--- config.mk ---
export PLATFORM = asap7
export DESIGN_NAME = vgg_layer_sequencer
export DESIGN_NICKNAME = d
export VERILOG_FILES = /design/src/rtl/vgg_pkg.sv /design/src/rtl/layer_cfg_rom.sv /design/src/rtl/vgg_layer_sequencer.sv
export SDC_FILE = /design/constraint.sdc
export NUM_CORES = 1
export LEC_CHECK = 0
export BUFFER_PORTS_ARGS = -buffer_cell BUFx2_ASAP7_75t_R
export CORE_UTILIZATION = 55
export CORNER = TC
export CTS_BUF_LIST = BUFx4_ASAP7_75t_R BUFx8_ASAP7_75t_R
export DETAILED_ROUTE_END_ITERATION = 10
export GPL_TIMING_DRIVEN = 0
export PLACE_DENSITY = 0.78
export SYNTH_ARGS = -nofsm -noshare
export SYNTH_HDL_FRONTEND = slang
export SYNTH_HIERARCHICAL = 1
export SYNTH_MINIMUM_KEEP_SIZE = 0
export SYNTH_SLANG_ARGS = --single-unit
export TNS_END_PERCENT = 5
--- constraint.sdc ---
# times in ps, capacitances in fF
create_clock -name clk_i -period 715 [get_ports clk_i]
set_input_delay 71.5 -clock clk_i [delete_from_list [all_inputs] [get_ports clk_i]]
set_output_delay 71.5 -clock clk_i [all_outputs]
set_load 1 [all_outputs]
--- src/rtl/vgg_pkg.sv ---
// Shared VGG16 sequencing definitions: FSM state encoding, network defaults and
// the per-layer max-pool table used by the layer sequencer and its config ROM.
package vgg_pkg;

  typedef enum logic [2:0] {
    ST_IDLE,
    ST_LOAD,
    ST_KICK,
    ST_RUN,
    ST_NEXT,
    ST_DONE
  } state_e;

  localparam int VGG_NUM_LAYER  = 13;
  localparam int VGG_IMG_WIDTH  = 224;
  localparam int VGG_IMG_HEIGHT = 224;

  // Bit i set: conv layer i is followed by a 2x2 max-pool (layers 1,3,6,9,12).
  localparam int unsigned POOL_TBL_W = 16;
  localparam logic [POOL_TBL_W-1:0] POOL_TBL = 16'h124A;

  function automatic logic pool_at(input int unsigned idx);
    return (idx < POOL_TBL_W) ? POOL_TBL[idx[3:0]] : 1'b0;
  endfunction

endpackage

--- src/rtl/layer_cfg_rom.sv ---
// Combinational per-layer configuration lookup; kept separate from the FSM so
// further per-layer fields (e.g. channel counts) can be added here alone.
module layer_cfg_rom
  import vgg_pkg::*;
#(
  parameter int LW = 4
) (
  input  logic [LW-1:0] layer_idx_i,
  output logic          pool_o
);

  assign pool_o = pool_at(32'(layer_idx_i));

endmodule

--- src/rtl/vgg_layer_sequencer.sv ---
// VGG16 layer sequencer. States: IDLE wait start | LOAD fetch pool, size layer |
// KICK pulse eng_start | RUN count output beats | NEXT advance layer/image | DONE pulse done.
module vgg_layer_sequencer
  import vgg_pkg::*;
#(
  parameter int NUM_LAYER  = VGG_NUM_LAYER,
  parameter int NUM_IMG    = 1,
  parameter int IMG_WIDTH  = VGG_IMG_WIDTH,
  parameter int IMG_HEIGHT = VGG_IMG_HEIGHT,
  parameter int DIM_W      = 9,
  parameter int CNT_W      = 16,
  localparam int LW = (NUM_LAYER > 1) ? $clog2(NUM_LAYER) : 1,
  localparam int IW = $clog2(NUM_IMG) + 1
) (
  input  logic             clk_i,
  input  logic             reset_i,
  input  logic             start_i,
  input  logic             eng_valid_out_i,
  input  logic             out_full_i,
  output logic             eng_start_o,
  output logic             eng_stall_o,
  output logic [LW-1:0]    layer_idx_o,
  output logic [IW-1:0]    img_idx_o,
  output logic [DIM_W-1:0] cur_width_o,
  output logic [DIM_W-1:0] cur_height_o,
  output logic             cur_pool_o,
  output logic             busy_o,
  output logic             done_o
);

  localparam int AW = 2 * DIM_W;
  localparam logic [DIM_W-1:0] W0 = DIM_W'(IMG_WIDTH);
  localparam logic [DIM_W-1:0] H0 = DIM_W'(IMG_HEIGHT);
  localparam logic [LW-1:0] LAST_LAYER = LW'(NUM_LAYER - 1);
  localparam logic [IW-1:0] LAST_IMG   = IW'(NUM_IMG - 1);

  state_e           state_q;
  logic [LW-1:0]    layer_q;
  logic [IW-1:0]    img_q;
  logic [DIM_W-1:0] width_q, height_q;
  logic             pool_q, eng_start_q, busy_q, done_q;
  logic [CNT_W-1:0] exp_q, cnt_q;

  logic             pool_w;
  logic [AW-1:0]    area_full, area_pool;
  logic [CNT_W-1:0] exp_cnt_d, cnt_d;

  layer_cfg_rom #(.LW(LW)) u_cfg_rom (
    .layer_idx_i (layer_q),
    .pool_o      (pool_w)
  );

  // Pooled layers emit a quarter of their input pixels.
  assign area_full = AW'(width_q) * AW'(height_q);
  assign area_pool = AW'(width_q >> 1) * AW'(height_q >> 1);
  assign exp_cnt_d = pool_w ? CNT_W'(area_pool) : CNT_W'(area_full);
  assign cnt_d     = cnt_q + CNT_W'(1);

  always_ff @(posedge clk_i) begin
    if (reset_i) begin
      state_q     <= ST_IDLE;
      layer_q     <= '0;
      img_q       <= '0;
      width_q     <= W0;
      height_q    <= H0;
      pool_q      <= 1'b0;
      exp_q       <= '0;
      cnt_q       <= '0;
      eng_start_q <= 1'b0;
      busy_q      <= 1'b0;
      done_q      <= 1'b0;
    end else begin
      eng_start_q <= 1'b0;
      done_q      <= 1'b0;
      case (state_q)
        ST_IDLE: begin
          if (start_i) begin
            busy_q   <= 1'b1;
            layer_q  <= '0;
            img_q    <= '0;
            width_q  <= W0;
            height_q <= H0;
            state_q  <= ST_LOAD;
          end
        end
        ST_LOAD: begin
          pool_q  <= pool_w;
          exp_q   <= exp_cnt_d;
          cnt_q   <= '0;
          state_q <= ST_KICK;
        end
        ST_KICK: begin
          eng_start_q <= 1'b1;
          state_q     <= ST_RUN;
        end
        ST_RUN: begin
          if (eng_valid_out_i) begin
            cnt_q <= cnt_d;
            if (cnt_d == exp_q) state_q <= ST_NEXT;
          end
        end
        ST_NEXT: begin
          if (pool_q) begin
            width_q  <= width_q >> 1;
            height_q <= height_q >> 1;
          end
          // A new image overrides the pooled halving with the full input size.
          if (layer_q != LAST_LAYER) begin
            layer_q <= layer_q + LW'(1);
            state_q <= ST_LOAD;
          end else if (img_q != LAST_IMG) begin
            img_q    <= img_q + IW'(1);
            layer_q  <= '0;
            width_q  <= W0;
            height_q <= H0;
            state_q  <= ST_LOAD;
          end else begin
            done_q  <= 1'b1;
            busy_q  <= 1'b0;
            state_q <= ST_DONE;
          end
        end
        ST_DONE: state_q <= ST_IDLE;
        default: state_q <= ST_IDLE;
      endcase
    end
  end

  assign eng_stall_o  = out_full_i && (state_q == ST_RUN);
  assign eng_start_o  = eng_start_q;
  assign layer_idx_o  = layer_q;
  assign img_idx_o    = img_q;
  assign cur_width_o  = width_q;
  assign cur_height_o = height_q;
  assign cur_pool_o   = pool_q;
  assign busy_o       = busy_q;
  assign done_o       = done_q;

endmodule

After elaboration in Yosys (flattened, before gate mapping)
Memories as Yosys holds them, arrays and structs flattened. A register that Yosys moved wholly into a read port is not among the register bits.
Cells that the tools add are included.

word-level totals
  register bits after elaboration = 62
  ROM bits = 16
  bits of input ports = 5
  output and inout port bits = 28
  word-level logic and storage cells = 77
  memories = 1

cells by class
  add/subtract/negate cells = 3
  multipliers = 2
  $lt $le $gt $ge = 1
  eq/ne operators = 12
  multiplexer cells = 35
  bitwise operators = 1
  reductions and logical operators = 11

memories
  memory           depth  bits a word  rd ports  clocked after memory_dff  write ports  RTL line       text
  (no name shown)  16     1            1         1                         0            vgg_pkg.sv:23  return (idx < POOL_TBL_W) ? POOL_TBL[idx[3:0]] : 1'b0;

operators with widths
  cell                                                                          count
  9-bit two-way mux                                                             7
  9-bit one-hot mux with 2 select lines                                         2
  16-bit two-way mux                                                            2
  16-bit one-hot mux with 2 select lines                                        1
  4-bit two-way mux                                                             5
  16-bit by 1-bit adder with 16-bit output, second input constant               1
  16-bit equality test                                                          1
  8-bit by 8-bit multiplier with 16-bit output                                  1
  9-bit by 9-bit multiplier with 16-bit output                                  1
  3-bit two-way mux                                                             5
  3-bit one-hot mux with 5 select lines                                         1
  2-bit inequality test, second input constant                                  5
  1-bit two-way mux                                                             9
  3-bit AND reduction                                                           3
  4-bit one-hot mux with 2 select lines                                         1
  3-bit by 2-bit equality test with 1-bit output, second input constant         2
  4-bit by 5-bit less-than comparator with 1-bit output, second input constant  1
  4-bit by 1-bit adder with 4-bit output, second input constant                 1
  4-bit inequality test, second input constant                                  1
  1-bit one-hot mux with 2 select lines                                         2
  2-bit AND reduction                                                           2
  4-bit AND reduction                                                           1
  2-bit nonzero test                                                            2
  3-bit by 1-bit equality test with 1-bit output, second input constant         1
  other kinds (7)                                                               7

Longest topological paths before layout
Gate-level depths: netlist of the first run.

  depth after elaboration = 5
  gate-level depth with buffers = 21
  mapped depth without buffers = 19

Hierarchy
Netlist of the first run, hierarchy kept.

modules (own cells, without submodules)
  module               times used  cells an instance  area each (um^2)  sequential area each (um^2)
  vgg_layer_sequencer  1           602                71.617            14.580
  layer_cfg_rom        1           3                  0.350             0.000

Worst setup path after synthesis of the first run
No wires, ideal clock.

  path type = register to register
  start point = register width_q[4] (netlist: cur_width_o[4])
  end point = register exp_q[13]
  library setup time = 20.1 ps
  arrival time = 707.6 ps
  data required time = 694.9 ps
  setup slack = -12.8 ps
  cell stages (with the launch flop) = 15
  buffers on the path = 3
  period minus slack after synthesis = 727.8 ps
  cell sequence = DFFHQNx1 -> BUFx2 -> BUFx2 -> OR2x2 -> BUFx2 -> FAx1 -> FAx1 -> FAx1 -> FAx1 -> MAJx2 -> MAJx2 -> MAJx2 -> XNOR2x2 -> AO221x1 -> OA211x2

between the ends
  word-level cells in the longest chain between the ends = 2
  elaborated cells between the ends (all ways) = 3
  classes of those cells = mul: 2; mux: 1

RTL lines
  item                                                                                                          RTL line                                              text
  start, declared                                                                                               vgg_layer_sequencer.sv:40                             logic [DIM_W-1:0] width_q, height_q;
  start signal, assigned                                                                                        vgg_layer_sequencer.sv:104                            width_q <= width_q >> 1;
  9-bit by 9-bit multiplier with 16-bit output or 8-bit by 8-bit multiplier with 16-bit output (tied branches)  vgg_layer_sequencer.sv:54, vgg_layer_sequencer.sv:55
  16-bit two-way mux *                                                                                          vgg_layer_sequencer.sv:56                             assign exp_cnt_d = pool_w ? CNT_W'(area_pool) : CNT_W'(area_full);
  end signal, assigned                                                                                          vgg_layer_sequencer.sv:88                             exp_q <= exp_cnt_d;
  end, declared                                                                                                 vgg_layer_sequencer.sv:42                             logic [CNT_W-1:0] exp_q, cnt_q;

Every way passes the cells marked *; elsewhere a longest branch is shown, timed or not.
A chain may end at the register's enable or synchronous reset.

Worst setup path in the final report of the first run
  start point = register width_q[6] (netlist: cur_width_o[6])
  end point = register exp_q[13]

The elaborated chain is that of the path after synthesis.

==> results.txt, run 1 <==
----------------------------------------------------
[Placement]
  Sum of net half-perimeters after detailed placement ... 1.14 mm
  Post-detailed-placement cell area ... 76.7 µm²
  Port Buffer Count ... 28
  Global placement routability congestion ... 0.548
  Minimum setup slack after placement ... -64.7 ps

[Global routing]
  Total congestion overflow after global routing ... 0
  First-pass GRT wire length ... 2.38 mm
  Number of global-route vias before repair ... 5,063
  Largest net degree at the start of global routing ... 17
  Global router's overall resource usage ... 0.101

[Flow run]
  Reported max-cap violation count ... 0

[Setup path]
  Setup Crit Path Kind ... reg2reg
  Critical register-to-register path endpoint ... exp_q[13]$_SDFFE_PP0P_
  Worst reg-to-reg setup slack ... 19 ps
  Biggest fanout along the worst timing path ... 16
  CP startpoint kind ... flip-flop
  Peak per-stage delay on the critical path ... 88 ps
  Worst Reg-to-Reg Cells ... 16
  Arrival time of data at the critical path endpoint ... 755 ps
  Cell family contributing the most delay on the critical path ... adder cells
  Cell-by-cell listing of the critical path ... BUFx3, OR4x1, OA21x2, FAx1, FAx1, FAx1, BUFx3, INVx1, FAx1, MAJx2, MAJx2, MAJx2, MAJx2, XNOR2x2, AO221x1, OA211x2
  Critical path required time ... 774 ps
  Total stage count of the critical path ... 16
  Critical Path End Type ... flip-flop
  Crit Reg-Reg Startpoint ... cur_width_o[6]$_SDFFE_PP1P_
  Crit path buf inv count ... 3
  Critical path origin ... cur_width_o[6]$_SDFFE_PP1P_
  Highest-delay cell along the critical path ... FAx1_ASAP7_75t_R
  Endpoint of the worst setup timing path ... exp_q[13]$_SDFFE_PP0P_

[STA]
  Count of final max-slew check failures ... 0
  Setup clock skew after layout ... 4.90 ps
  Max frequency ... 1440 MHz
  Worst Tran Pin Value ... 115 ps
  Worst slack on hold paths ... 44.1 ps
  Setup violation total in the final timing report ... 0
  Hold violation count in the final report ... 0
  Post-layout min period ... 696 ps
  Ratio of final minimum period to clock period ... 0.973
  Relative max-transition margin ... 0.640
  Crit path setup slack, layout ... 19.1 ps
  Sum Neg Setup Slack ... 0 ps

[Status]
  Status ... completed

[Floorplanning]
  Initial core utilization ... 0.557
  Die width ... 13.4 µm
  Top-level I/O count ... 33
  Chip Height ... 13.4 µm
  Number of cell rows ... 42
  Die Outline Area ... 181 µm²
  Floorplan core area ... 129 µm²

[Detailed routing]
  Detailed-route wire length per cell ... 1.97 µm
  Wire length reported by the detailed router ... 1.47 mm
  Final ANT Viol Nets ... 0
  DR DRC count ... 0
  First-pass iteration count of the detailed router ... 4
  Number of vias per cell ... 7.42
  Starting DRT DRC Count ... 175
  Count of vias placed by the detailed router ... 5,535

[Synth]
  Cell area after synthesis ... 72.0 µm²
  Yosys reg bits ... 50
  Yosys warning total ... 33
  Main area contributors after synthesis ... DFFHQNx1_ASAP7_75t_R, XNOR2x2_ASAP7_75t_R, FAx1_ASAP7_75t_R, BUFx2_ASAP7_75t_R, OA211x2_ASAP7_75t_R
  Combinational family with the most area after synthesis ... compound AO/OA/AOI/OAI gates
  Area fraction in compound gates after synthesis ... 0.236
  Sequential share of the synthesized area ... 0.203
  Cell count after synthesis ... 605
  Simple-gate share of the synthesized area ... 0.230
  Avg Synthesized Cell Area ... 0.119 µm²
  Portion of synthesized cell area occupied by the leading cell type ... 0.203
  Yosys top cell by area ... DFFHQNx1_ASAP7_75t_R
  Number of different library cells in the post-synthesis netlist ... 36
  Adder-cell area share of the yosys netlist ... 0.103
  XOR/XNOR share of the synthesized area ... 0.127

[Clock network]
  Clock Pin Slew Worst Setup and Hold Paths ... 30 ps
  Clock net sink count ... 50
  CTS H-tree depth ... 2
  Largest buffer count on any clock path ... 2
  Clk root buf ... BUFx4_ASAP7_75t_R
  CTS Buf Count ... 5
  Hold-fix buffers, CTS ... 0
  TritonCTS clock tree ... done
  Clock latency of the later-clocked register in the worst-skew pair ... 61 ps

[Power and ir drop]
  Static Leak ... 85.3 nW
  Maximum resistive drop on vdd ... 0.00147 V
  PD cells ... 2350 nW/µm²

[Hold path]
  Worst min-delay path class ... in2reg
  Number of cells traversed by the worst hold path ... 3

[Cells and area]
  Share of post-route cells with drive strength above 1 ... 0.443
  Count of fill cells added during filler insertion ... 671
  Final non-filler cell area ... 79.5 µm²
  Number of nets in the final layout ... 692
  Post-layout util ... 0.616
  Diode count ... 0
  Synthesis-to-layout area growth ... 10.5%

----------------------------------------------------
==> per-layer routing <==
metal | global-route usage | routed length [µm] | vias to the layer above
M6 | 0 | 0 | 0
M3 | 0.226 | 787 | 318
M2 | 0.223 | 544 | 3093
M4 | 0.0173 | 113 | 33
M7 | 0 | 0 | -
M1 | - | - | 2091
M5 | 0.0165 | 24 | 0
==> cell usage in the layout, fill, tap and decap left out, types with 20 or more instances in the layout <==
| cell type | n |
|---|---|
| DFFHQNx1_ASAP7_75t_R | 50 |
| AND2x2_ASAP7_75t_R | 27 |
| OA211x2_ASAP7_75t_R | 30 |
| FAx1_ASAP7_75t_R | 26 |
| XNOR2x2_ASAP7_75t_R | 42 |
| OA21x2_ASAP7_75t_R | 32 |
| BUFx3_ASAP7_75t_R | 29 |
| BUFx2_ASAP7_75t_R | 65 |
| AO21x1_ASAP7_75t_R | 35 |
| INVx1_ASAP7_75t_R | 76 |
| NOR2x1_ASAP7_75t_R | 25 |
| NAND2x1_ASAP7_75t_R | 20 |
| OR3x1_ASAP7_75t_R | 37 |
==> worst min path at each step <==
stage	start	end
2_1_floorplan	exp_q[10]$_SDFFE_PP0P_	exp_q[10]$_SDFFE_PP0P_
3_3_place_gp	exp_q[8]$_SDFFE_PP0P_	exp_q[8]$_SDFFE_PP0P_
3_5_place_dp	exp_q[8]$_SDFFE_PP0P_	exp_q[8]$_SDFFE_PP0P_
4_1_cts	reset_i	exp_q[12]$_SDFFE_PP0P_
5_1_grt	reset_i	cur_width_o[6]$_SDFFE_PP1P_
6_report	reset_i	exp_q[12]$_SDFFE_PP0P_
==> worst min-delay path, cell delays in order <==
cell                  delay, ps
BUFx2_ASAP7_75t_R            21
AO21x1_ASAP7_75t_R           19
AOI211x1_ASAP7_75t_R          9
==> kinds of logic after synthesis <==
group	count (synthesis)
simple gates	178
compound gates	147
buf+inv	129
xor+xnor	57
flops	50
fa+ha+maj	42
other cells	2
==> state kept, by name (all words and copies together), names as in the netlist <==
signal and count:
busy_o 1, eng_start_o 1, state_q 3, done_o 1, cnt_q 16, layer_idx_o 4
cur_width_o 8, cur_pool_o 1, exp_q 15
==> where the power goes <==
group | leakage, nW | switching, W | internal [W]
Sequential | 11.0 | 0.00000466 | 0.0000900
Combinational | 73.4 | 0.0000245 | 0.0000240
Clock | 0.895 | 0.0000274 | 0.0000165
Total | 85.3 | 0.0000565 | 0.000130
==> layout make-up <==
type                            instances  area (µm²)  share of cell area
Timing Repair Buffer                   49        3.88              0.0488
Clock inverter                          2       0.160             0.00202
Sequential cell                        50        14.6               0.183
Inverter                               77        3.38              0.0425
Clock buffer                            6       0.612             0.00770
Tap cell                               84        2.45              0.0308
Tie cell                                5       0.219             0.00275
Multi-Input combinational cell        424        50.3               0.633
Buffer                                 49        3.95              0.0497
==> synthesized netlist by cell type, drive strengths merged <==
master	number
INV	77
BUF	52
DFFHQN	50
XNOR2	43
OR3	37
AO21	35
OA21	32
OA211	30
NOR2	28
AND2	27
FA	26
NAND2	20
OR2	18
MAJ	16
OR4	14
XOR2	14
AND3	13
AOI21	13
AOI211	12
OR5	9
OAI22	8
AND4	6
OAI21	5
AO221	3
AO32	3
NAND3	3
NOR3	3
AOI22	2
AO211	1
AO22	1
OA22	1
OA31	1
TIEHI	1
TIELO	1
==> metrics by stage <==
step | total power, W | instances
floorplan | 0.000140 | 608
global placement | 0.000146 | 720
CTS | 0.000187 | 735
detailed placement | 0.000147 | 720
global route | 0.000192 | 746
finish | 0.000187 | 746
==> repair_timing <==
item / CTS / global route
pin swaps: 10 / 15
setup endpoints to repair: 6 / 5
cloned: 0 / 0
gates resized for setup: 4 / 12
setup buffers: 10 / 11
Note: power is estimated with default switching activity, not from simulation.
==> run 2: changes to the inputs <==
Settings changed: PLACE_DENSITY 0.78 to 0.75.
Clock period 715 ps to 830 ps, I/O delays scaled along.
==> run 2 against run 1 <==
Against the previous run: first-iteration DRC count shrank 29%; critical endpoint is now exp_q[14]$_SDFFE_PP0P_; register-to-register slack gained 11 ps; die area is the same; highest routed layer unchanged; critical path type unchanged; clock power shrank 13%.
==> results.txt, run 2 (synthesis results as in run 1) <==
----------------------------------------------------
[Cells and area]
  Commonest cells after routing, fill and taps aside ... BUFx2_ASAP7_75t_R, INVx1_ASAP7_75t_R, DFFHQNx1_ASAP7_75t_R
  Post-layout util ... 0.599 (-0.0169)
  Synthesis-to-layout area growth ... 7.50%
  Number of nets in the final layout ... 674 (-2.6%)
  Flip-flop count of the largest register after layout ... 16 (unchanged)
  Share of post-route cells with drive strength above 1 ... 0.421 (-0.0218)
  Most common cell after layout, fill and taps aside ... BUFx2_ASAP7_75t_R
  Final non-filler cell area ... 77.4 µm² (-2.7%)
  Most flops, register ... cnt_q
  Diode count ... 0 (unchanged)

[Floorplanning]
  Floorplan core area ... 129 µm² (unchanged)
  Die width ... 13.4 µm (unchanged)
  Top-level I/O count ... 33 (unchanged)
  Die Outline Area ... 181 µm² (unchanged)
  Chip Height ... 13.4 µm (unchanged)
  Initial core utilization ... 0.557 (unchanged)
  Number of cell rows ... 42 (unchanged)

[STA]
  Worst slack on hold paths ... 53.0 ps (+8.87 ps)
  Worst Tran Pin Value ... 141 ps (+25.5 ps)
  Sum Neg Setup Slack ... 0 ps (unchanged)
  Post-layout min period ... 800 ps (+104 ps)
  Hold violation count in the final report ... 0 (unchanged)
  Max frequency ... 1250 MHz (-13%)
  Ratio of final minimum period to clock period ... 0.963 (-0.00984)
  Count of final max-slew check failures ... 0 (unchanged)
  Setup violation total in the final timing report ... 0 (unchanged)
  Relative max-transition margin ... 0.561 (-0.0796)
  Setup clock skew after layout ... 5.45 ps (+0.555 ps)
  Unrepaired setup endpoints after global routing ... no

[Detailed routing]
  Number of vias per cell ... 7.37 (-0.62%)
  DR DRC count ... 0 (unchanged)
  Starting DRT DRC Count ... 125 (-29%)
  Wire length reported by the detailed router ... 1.46 mm (-0.68%)
  First-pass iteration count of the detailed router ... 4 (unchanged)
  Final ANT Viol Nets ... 0 (unchanged)
  Count of vias placed by the detailed router ... 5,368 (-3.0%)
  Detailed-route wire length per cell ... 2.01 µm (+1.8%)

[Clock network]
  CTS Buf Count ... 5 (unchanged)
  Clock Pin Slew Worst Setup and Hold Paths ... 31 ps (about the same)
  Clock net sink count ... 50 (unchanged)
  Hold-fix buffers, CTS ... 0 (unchanged)
  Clk root buf ... BUFx4_ASAP7_75t_R
  TritonCTS clock tree ... done
  Clock latency of the later-clocked register in the worst-skew pair ... 61 ps (about the same)
  Largest buffer count on any clock path ... 2 (unchanged)
  Count of instances resized after the clock tree is built ... 0 (-4)
  Number of setup buffers added after CTS ... 0 (-10)
  CTS H-tree depth ... 2 (unchanged)

[Global routing]
  Global router's overall resource usage ... 0.0998 (-0.000729)
  Number of global-route vias before repair ... 4,944 (-2.4%)
  First-pass GRT wire length ... 2.34 mm (-1.8%)
  Total congestion overflow after global routing ... 0 (unchanged)
  Largest net degree at the start of global routing ... 16 (-1)

[Placement]
  Global placement routability congestion ... 0.538 (-1.7%)
  Post-detailed-placement cell area ... 76.6 µm² (-0.15%)
  Sum of net half-perimeters after detailed placement ... 1.16 mm (+1.2%)
  Port Buffer Count ... 28 (unchanged)

[Setup path]
  Critical path required time ... 879 ps (+104 ps)
  CP startpoint kind ... flip-flop
  Worst reg-to-reg setup slack ... 30 ps (+11 ps)
  Worst Reg-to-Reg Cells ... 16 (unchanged)
  Critical path origin ... cur_width_o[4]$_SDFFE_PP0P_
  Biggest fanout along the worst timing path ... 10 (-6)
  Critical Path End Type ... flip-flop
  Setup Crit Path Kind ... reg2reg
  Critical register-to-register path endpoint ... exp_q[14]$_SDFFE_PP0P_
  Crit Reg-Reg Startpoint ... cur_width_o[4]$_SDFFE_PP0P_
  Arrival time of data at the critical path endpoint ... 848 ps (+93 ps)

[Status]
  Status ... completed

[Power and ir drop]
  Static Leak ... 79.5 nW (-6.7%)
  PD cells ... 2090 nW/µm² (-11%)
  Maximum resistive drop on vdd ... 0.00102 V (-30%)

[Hold path]
  Number of cells traversed by the worst hold path ... 3 (unchanged)
  Terminating pin of the worst hold path ... exp_q[12]$_SDFFE_PP0P_
  Startpoint of the most critical hold path ... reset_i
  Worst min-delay path class ... in2reg

[Flow run]
  Reported max-cap violation count ... 0 (unchanged)

----------------------------------------------------
run 2: changes by cell type in the layout (fill, tap and decap cells not counted):
cell                delta
BUFx2_ASAP7_75t_R     +15
BUFx3_ASAP7_75t_R     -29
BUFx4f_ASAP7_75t_R     -1
BUFx6f_ASAP7_75t_R     -3
INVx1_ASAP7_75t_R      +1
INVx2_ASAP7_75t_R      -1
NOR2x1_ASAP7_75t_R     +3
NOR2x2_ASAP7_75t_R     -3
run 2: layout make-up:
type	instances	area [µm²]
inverter	77	3.37
clock inverter	2	0.160
sequential	50	14.6
timing repair buffer	28	2.04
tie	5	0.219
buffer	52	3.79
fill	727	51.8
clock buffer	6	0.612
multi-input combinational	424	50.1
tap	84	2.45
run 2: worst max-delay path by stage:
| stage | end | cells after the start | slack, ps |
|---|---|---|---|
| 6_report | exp_q[14]$_SDFFE_PP0P_ | 16 | 30 |
| 5_1_grt | exp_q[14]$_SDFFE_PP0P_ | 16 | 0.9 |
| 4_1_cts | exp_q[13]$_SDFFE_PP0P_ | 14 | 25 |
| 3_5_place_dp | exp_q[14]$_SDFFE_PP0P_ | 16 | 29 |
| 3_3_place_gp | exp_q[13]$_SDFFE_PP0P_ | 14 | 35 |
| 2_1_floorplan | exp_q[13]$_SDFFE_PP0P_ | 14 | 102 |
run 2: stage by stage:
step	instances	setup WS, ps	power, W
final	728	30.4	0.000162
after global routing	728	0.922	0.000166
after CTS	728	25.5	0.000162
after detailed placement	720	29.0	0.000126
after global placement	720	34.7	0.000126
after floorplan	608	102	0.000120
run 2: critical path: stages, from the launching register on:
cell and delay [ps]:
DFFHQNx1_ASAP7_75t_R 75, BUFx2_ASAP7_75t_R 43, BUFx2_ASAP7_75t_R 40, OR2x2_ASAP7_75t_R 30
BUFx2_ASAP7_75t_R 24, FAx1_ASAP7_75t_R 67, FAx1_ASAP7_75t_R 36, INVx1_ASAP7_75t_R 20
FAx1_ASAP7_75t_R 84, INVx1_ASAP7_75t_R 34, FAx1_ASAP7_75t_R 121, AND2x2_ASAP7_75t_R 50
OR3x1_ASAP7_75t_R 32, AO211x2_ASAP7_75t_R 26, OA211x2_ASAP7_75t_R 37, OR5x1_ASAP7_75t_R 49
NAND3x1_ASAP7_75t_R 17
run 2: routing by layer:
metal  vias to the layer above  wire length, µm  track usage
M7                           -                0            0
M6                           0                0            0
M5                           0               25       0.0165
M4                          39              107       0.0209
M3                         274              779        0.222
M2                        3000              548        0.221
M1                        2055                -            -
run 2: power by group:
group	total [W]	switching (W)	internal, W
Sequential	0.0000815	0.00000404	0.0000775
Combinational	0.0000418	0.0000212	0.0000206
Clock	0.0000382	0.0000240	0.0000142
==> run 3: changes to the inputs <==
Settings changed: CTS_BUF_LIST BUFx4_ASAP7_75t_R BUFx8_ASAP7_75t_R to default.
==> run 3 against run 2 <==
Against the previous run: die area did not move; clock power rose by 27%; global-route usage barely moved; setup slack got worse by 0.84 ps; flip-flop and latch count did not move; wire length fell by 0.14%; utilization rose by 0.25 points; sequential share of layout area fell by 0.078 points.
==> results.txt, run 3 (synthesis results as in run 1) <==
----------------------------------------------------
[Status]
  Status ... completed

[Floorplanning]
  Die Outline Area ... 181 µm² (unchanged)
  Number of cell rows ... 42 (unchanged)
  Initial core utilization ... 0.557 (unchanged)
  Floorplan core area ... 129 µm² (unchanged)
  Die width ... 13.4 µm (unchanged)
  Chip Height ... 13.4 µm (unchanged)
  Top-level I/O count ... 33 (unchanged)

[Detailed routing]
  First-pass iteration count of the detailed router ... 4 (unchanged)
  Detailed-route wire length per cell ... 2.00 µm (-0.14%)
  Wire length reported by the detailed router ... 1.46 mm (-0.14%)
  DR DRC count ... 0 (unchanged)
  Count of vias placed by the detailed router ... 5,392 (+0.45%)
  Starting DRT DRC Count ... 107 (-14%)
  Final ANT Viol Nets ... 0 (unchanged)
  Number of vias per cell ... 7.41 (+0.45%)

[Clock network]
  CTS H-tree depth ... 2 (unchanged)
  Number of setup buffers added after CTS ... 0 (unchanged)
  Hold-fix buffers, CTS ... 0 (unchanged)
  TritonCTS clock tree ... done
  Clock net sink count ... 50 (unchanged)
  Count of instances resized after the clock tree is built ... 0 (unchanged)
  Clock Pin Slew Worst Setup and Hold Paths ... 29 ps (about the same)
  Clock latency of the later-clocked register in the worst-skew pair ... 61 ps (about the same)
  Clk root buf ... BUFx4_ASAP7_75t_R
  Largest buffer count on any clock path ... 2 (unchanged)
  CTS Buf Count ... 5 (unchanged)

[Hold path]
  Worst min-delay path class ... in2reg
  Startpoint of the most critical hold path ... reset_i
  Terminating pin of the worst hold path ... exp_q[12]$_SDFFE_PP0P_
  Number of cells traversed by the worst hold path ... 3 (unchanged)

[Setup path]
  Cell-by-cell listing of the critical path ... BUFx2, BUFx2, OR2x2, BUFx2, FAx1, FAx1, INVx1, FAx1, INVx1, FAx1, AND2x2, OR3x1, AO211x2, OA211x2, OR5x1, NAND3x1
  Critical path required time ... 878 ps (about the same)
  Crit Reg-Reg Startpoint ... cur_width_o[4]$_SDFFE_PP0P_
  Peak per-stage delay on the critical path ... 120 ps (about the same)
  Worst Reg-to-Reg Cells ... 16 (unchanged)
  Cell family contributing the most delay on the critical path ... adder cells
  Cell occurring most often along the worst timing path ... FAx1_ASAP7_75t_R
  Arrival time of data at the critical path endpoint ... 848 ps (about the same)
  Worst reg-to-reg setup slack ... 30 ps (about the same)
  Biggest fanout along the worst timing path ... 10 (unchanged)
  Critical register-to-register path endpoint ... exp_q[14]$_SDFFE_PP0P_
  Highest-delay cell along the critical path ... FAx1_ASAP7_75t_R
  CP startpoint kind ... flip-flop
  Critical Path End Type ... flip-flop
  Crit path buf inv count ... 5 (unchanged)
  Setup Crit Path Kind ... reg2reg

[Cells and area]
  Flip-flop count of the largest register after layout ... 16 (unchanged)
  Most flops, register ... cnt_q
  Number of nets in the final layout ... 674 (unchanged)
  Commonest cells after routing, fill and taps aside ... BUFx2_ASAP7_75t_R, INVx1_ASAP7_75t_R, DFFHQNx1_ASAP7_75t_R
  Most common cell after layout, fill and taps aside ... BUFx2_ASAP7_75t_R
  Synthesis-to-layout area growth ... 7.94%
  Count of fill cells added during filler insertion ... 721 (-0.83%)
  Share of post-route cells with drive strength above 1 ... 0.421 (unchanged)
  Diode count ... 0 (unchanged)

[STA]
  Unrepaired setup endpoints after global routing ... no
  Sum Neg Setup Slack ... 0 ps (unchanged)
  Setup violation total in the final timing report ... 0 (unchanged)
  Post-layout min period ... 800 ps (+0.844 ps)
  Count of final max-slew check failures ... 0 (unchanged)
  Max frequency ... 1250 MHz (-0.11%)
  Setup clock skew after layout ... 4.77 ps (-0.683 ps)
  Ratio of final minimum period to clock period ... 0.964 (+0.00102)
  Relative max-transition margin ... 0.563 (+0.00268)
  Hold violation count in the final report ... 0 (unchanged)
  Worst Tran Pin Value ... 140 ps (-0.858 ps)

[Placement]
  Sum of net half-perimeters after detailed placement ... 1.16 mm (unchanged)
  Global placement routability congestion ... 0.538 (unchanged)
  Port Buffer Count ... 28 (unchanged)

[Power and ir drop]
  Maximum resistive drop on vdd ... 0.00140 V (+37%)
  PD cells ... 2210 nW/µm² (+6.0%)
  Static Leak ... 80.1 nW (+0.71%)
  Design Power ... 0.000172 W (+6.4%)

[Global routing]
  Total congestion overflow after global routing ... 0 (unchanged)
  Number of global-route vias before repair ... 4,951 (+0.14%)
  First-pass GRT wire length ... 2.34 mm (+0.17%)
  Global router's overall resource usage ... 0.0999 (+0.000118)
  Largest net degree at the start of global routing ... 16 (unchanged)

[Flow run]
  Reported max-cap violation count ... 0 (unchanged)

----------------------------------------------------
-- run 3: worst max-delay path by stage --
stage	depth (start not counted)	slack, ps	end	from
after floorplan	14	102	exp_q[13]$_SDFFE_PP0P_	cur_width_o[4]$_SDFFE_PP0P_
after global placement	14	35	exp_q[13]$_SDFFE_PP0P_	cur_width_o[4]$_SDFFE_PP0P_
after detailed placement	16	29	exp_q[14]$_SDFFE_PP0P_	cur_width_o[4]$_SDFFE_PP0P_
after CTS	14	25	exp_q[13]$_SDFFE_PP0P_	cur_width_o[4]$_SDFFE_PP0P_
after global routing	16	0.8	exp_q[14]$_SDFFE_PP0P_	cur_width_o[4]$_SDFFE_PP0P_
final	16	30	exp_q[14]$_SDFFE_PP0P_	cur_width_o[4]$_SDFFE_PP0P_
-- run 3: metrics by stage --
stage	util	worst slack, ps	std cells	instance area, µm²	hold WS, ps
floorplan	-	102	608	72.1	58.4
global placement	0.593	34.7	720	76.6	60.7
detailed placement	0.593	29.0	720	76.6	61.6
CTS	0.601	25.3	728	77.7	54.6
global route	0.601	0.810	728	77.7	54.8
finish	0.601	29.5	728	77.7	54.5
-- run 3: layout make-up --
class / instances / area, µm² / area share
multi-input cells: 424 / 50.1 / 0.645
flip-flops and latches: 50 / 14.6 / 0.188
plain buffers: 52 / 3.79 / 0.0488
inverters: 77 / 3.37 / 0.0434
well taps: 84 / 2.45 / 0.0315
repair buffers: 28 / 2.04 / 0.0263
clock buffers: 7 / 1.02 / 0.0131
tie cells: 5 / 0.219 / 0.00282
clock inverters: 1 / 0.0729 / 0.000938
-- run 3: report_power, final --
part	total (W)	internal (W)	switching [W]
clock network	0.0000486	0.0000246	0.0000240
logic	0.0000418	0.0000206	0.0000212
registers	0.0000816	0.0000775	0.00000404
-- run 3: worst register-to-register path, stage delays in order, from the launching register on --
cell and delay [ps]:
DFFHQNx1_ASAP7_75t_R 75, BUFx2_ASAP7_75t_R 44, BUFx2_ASAP7_75t_R 40, OR2x2_ASAP7_75t_R 30, BUFx2_ASAP7_75t_R 24, FAx1_ASAP7_75t_R 67, FAx1_ASAP7_75t_R 36, INVx1_ASAP7_75t_R 20
FAx1_ASAP7_75t_R 84, INVx1_ASAP7_75t_R 34, FAx1_ASAP7_75t_R 120, AND2x2_ASAP7_75t_R 51, OR3x1_ASAP7_75t_R 32, AO211x2_ASAP7_75t_R 26, OA211x2_ASAP7_75t_R 38, OR5x1_ASAP7_75t_R 49
NAND3x1_ASAP7_75t_R 18
-- run 3: routing by layer --
layer | track usage | wire length, µm | part of all wire | vias to the layer above
M6 | 0 | 0 | 0 | 0
M5 | 0.0165 | 24 | 0.016 | 0
M2 | 0.220 | 532 | 0.36 | 2991
M7 | 0 | 0 | 0 | -
M1 | - | - | - | 2055
M3 | 0.222 | 779 | 0.53 | 313
M4 | 0.0209 | 121 | 0.083 | 33
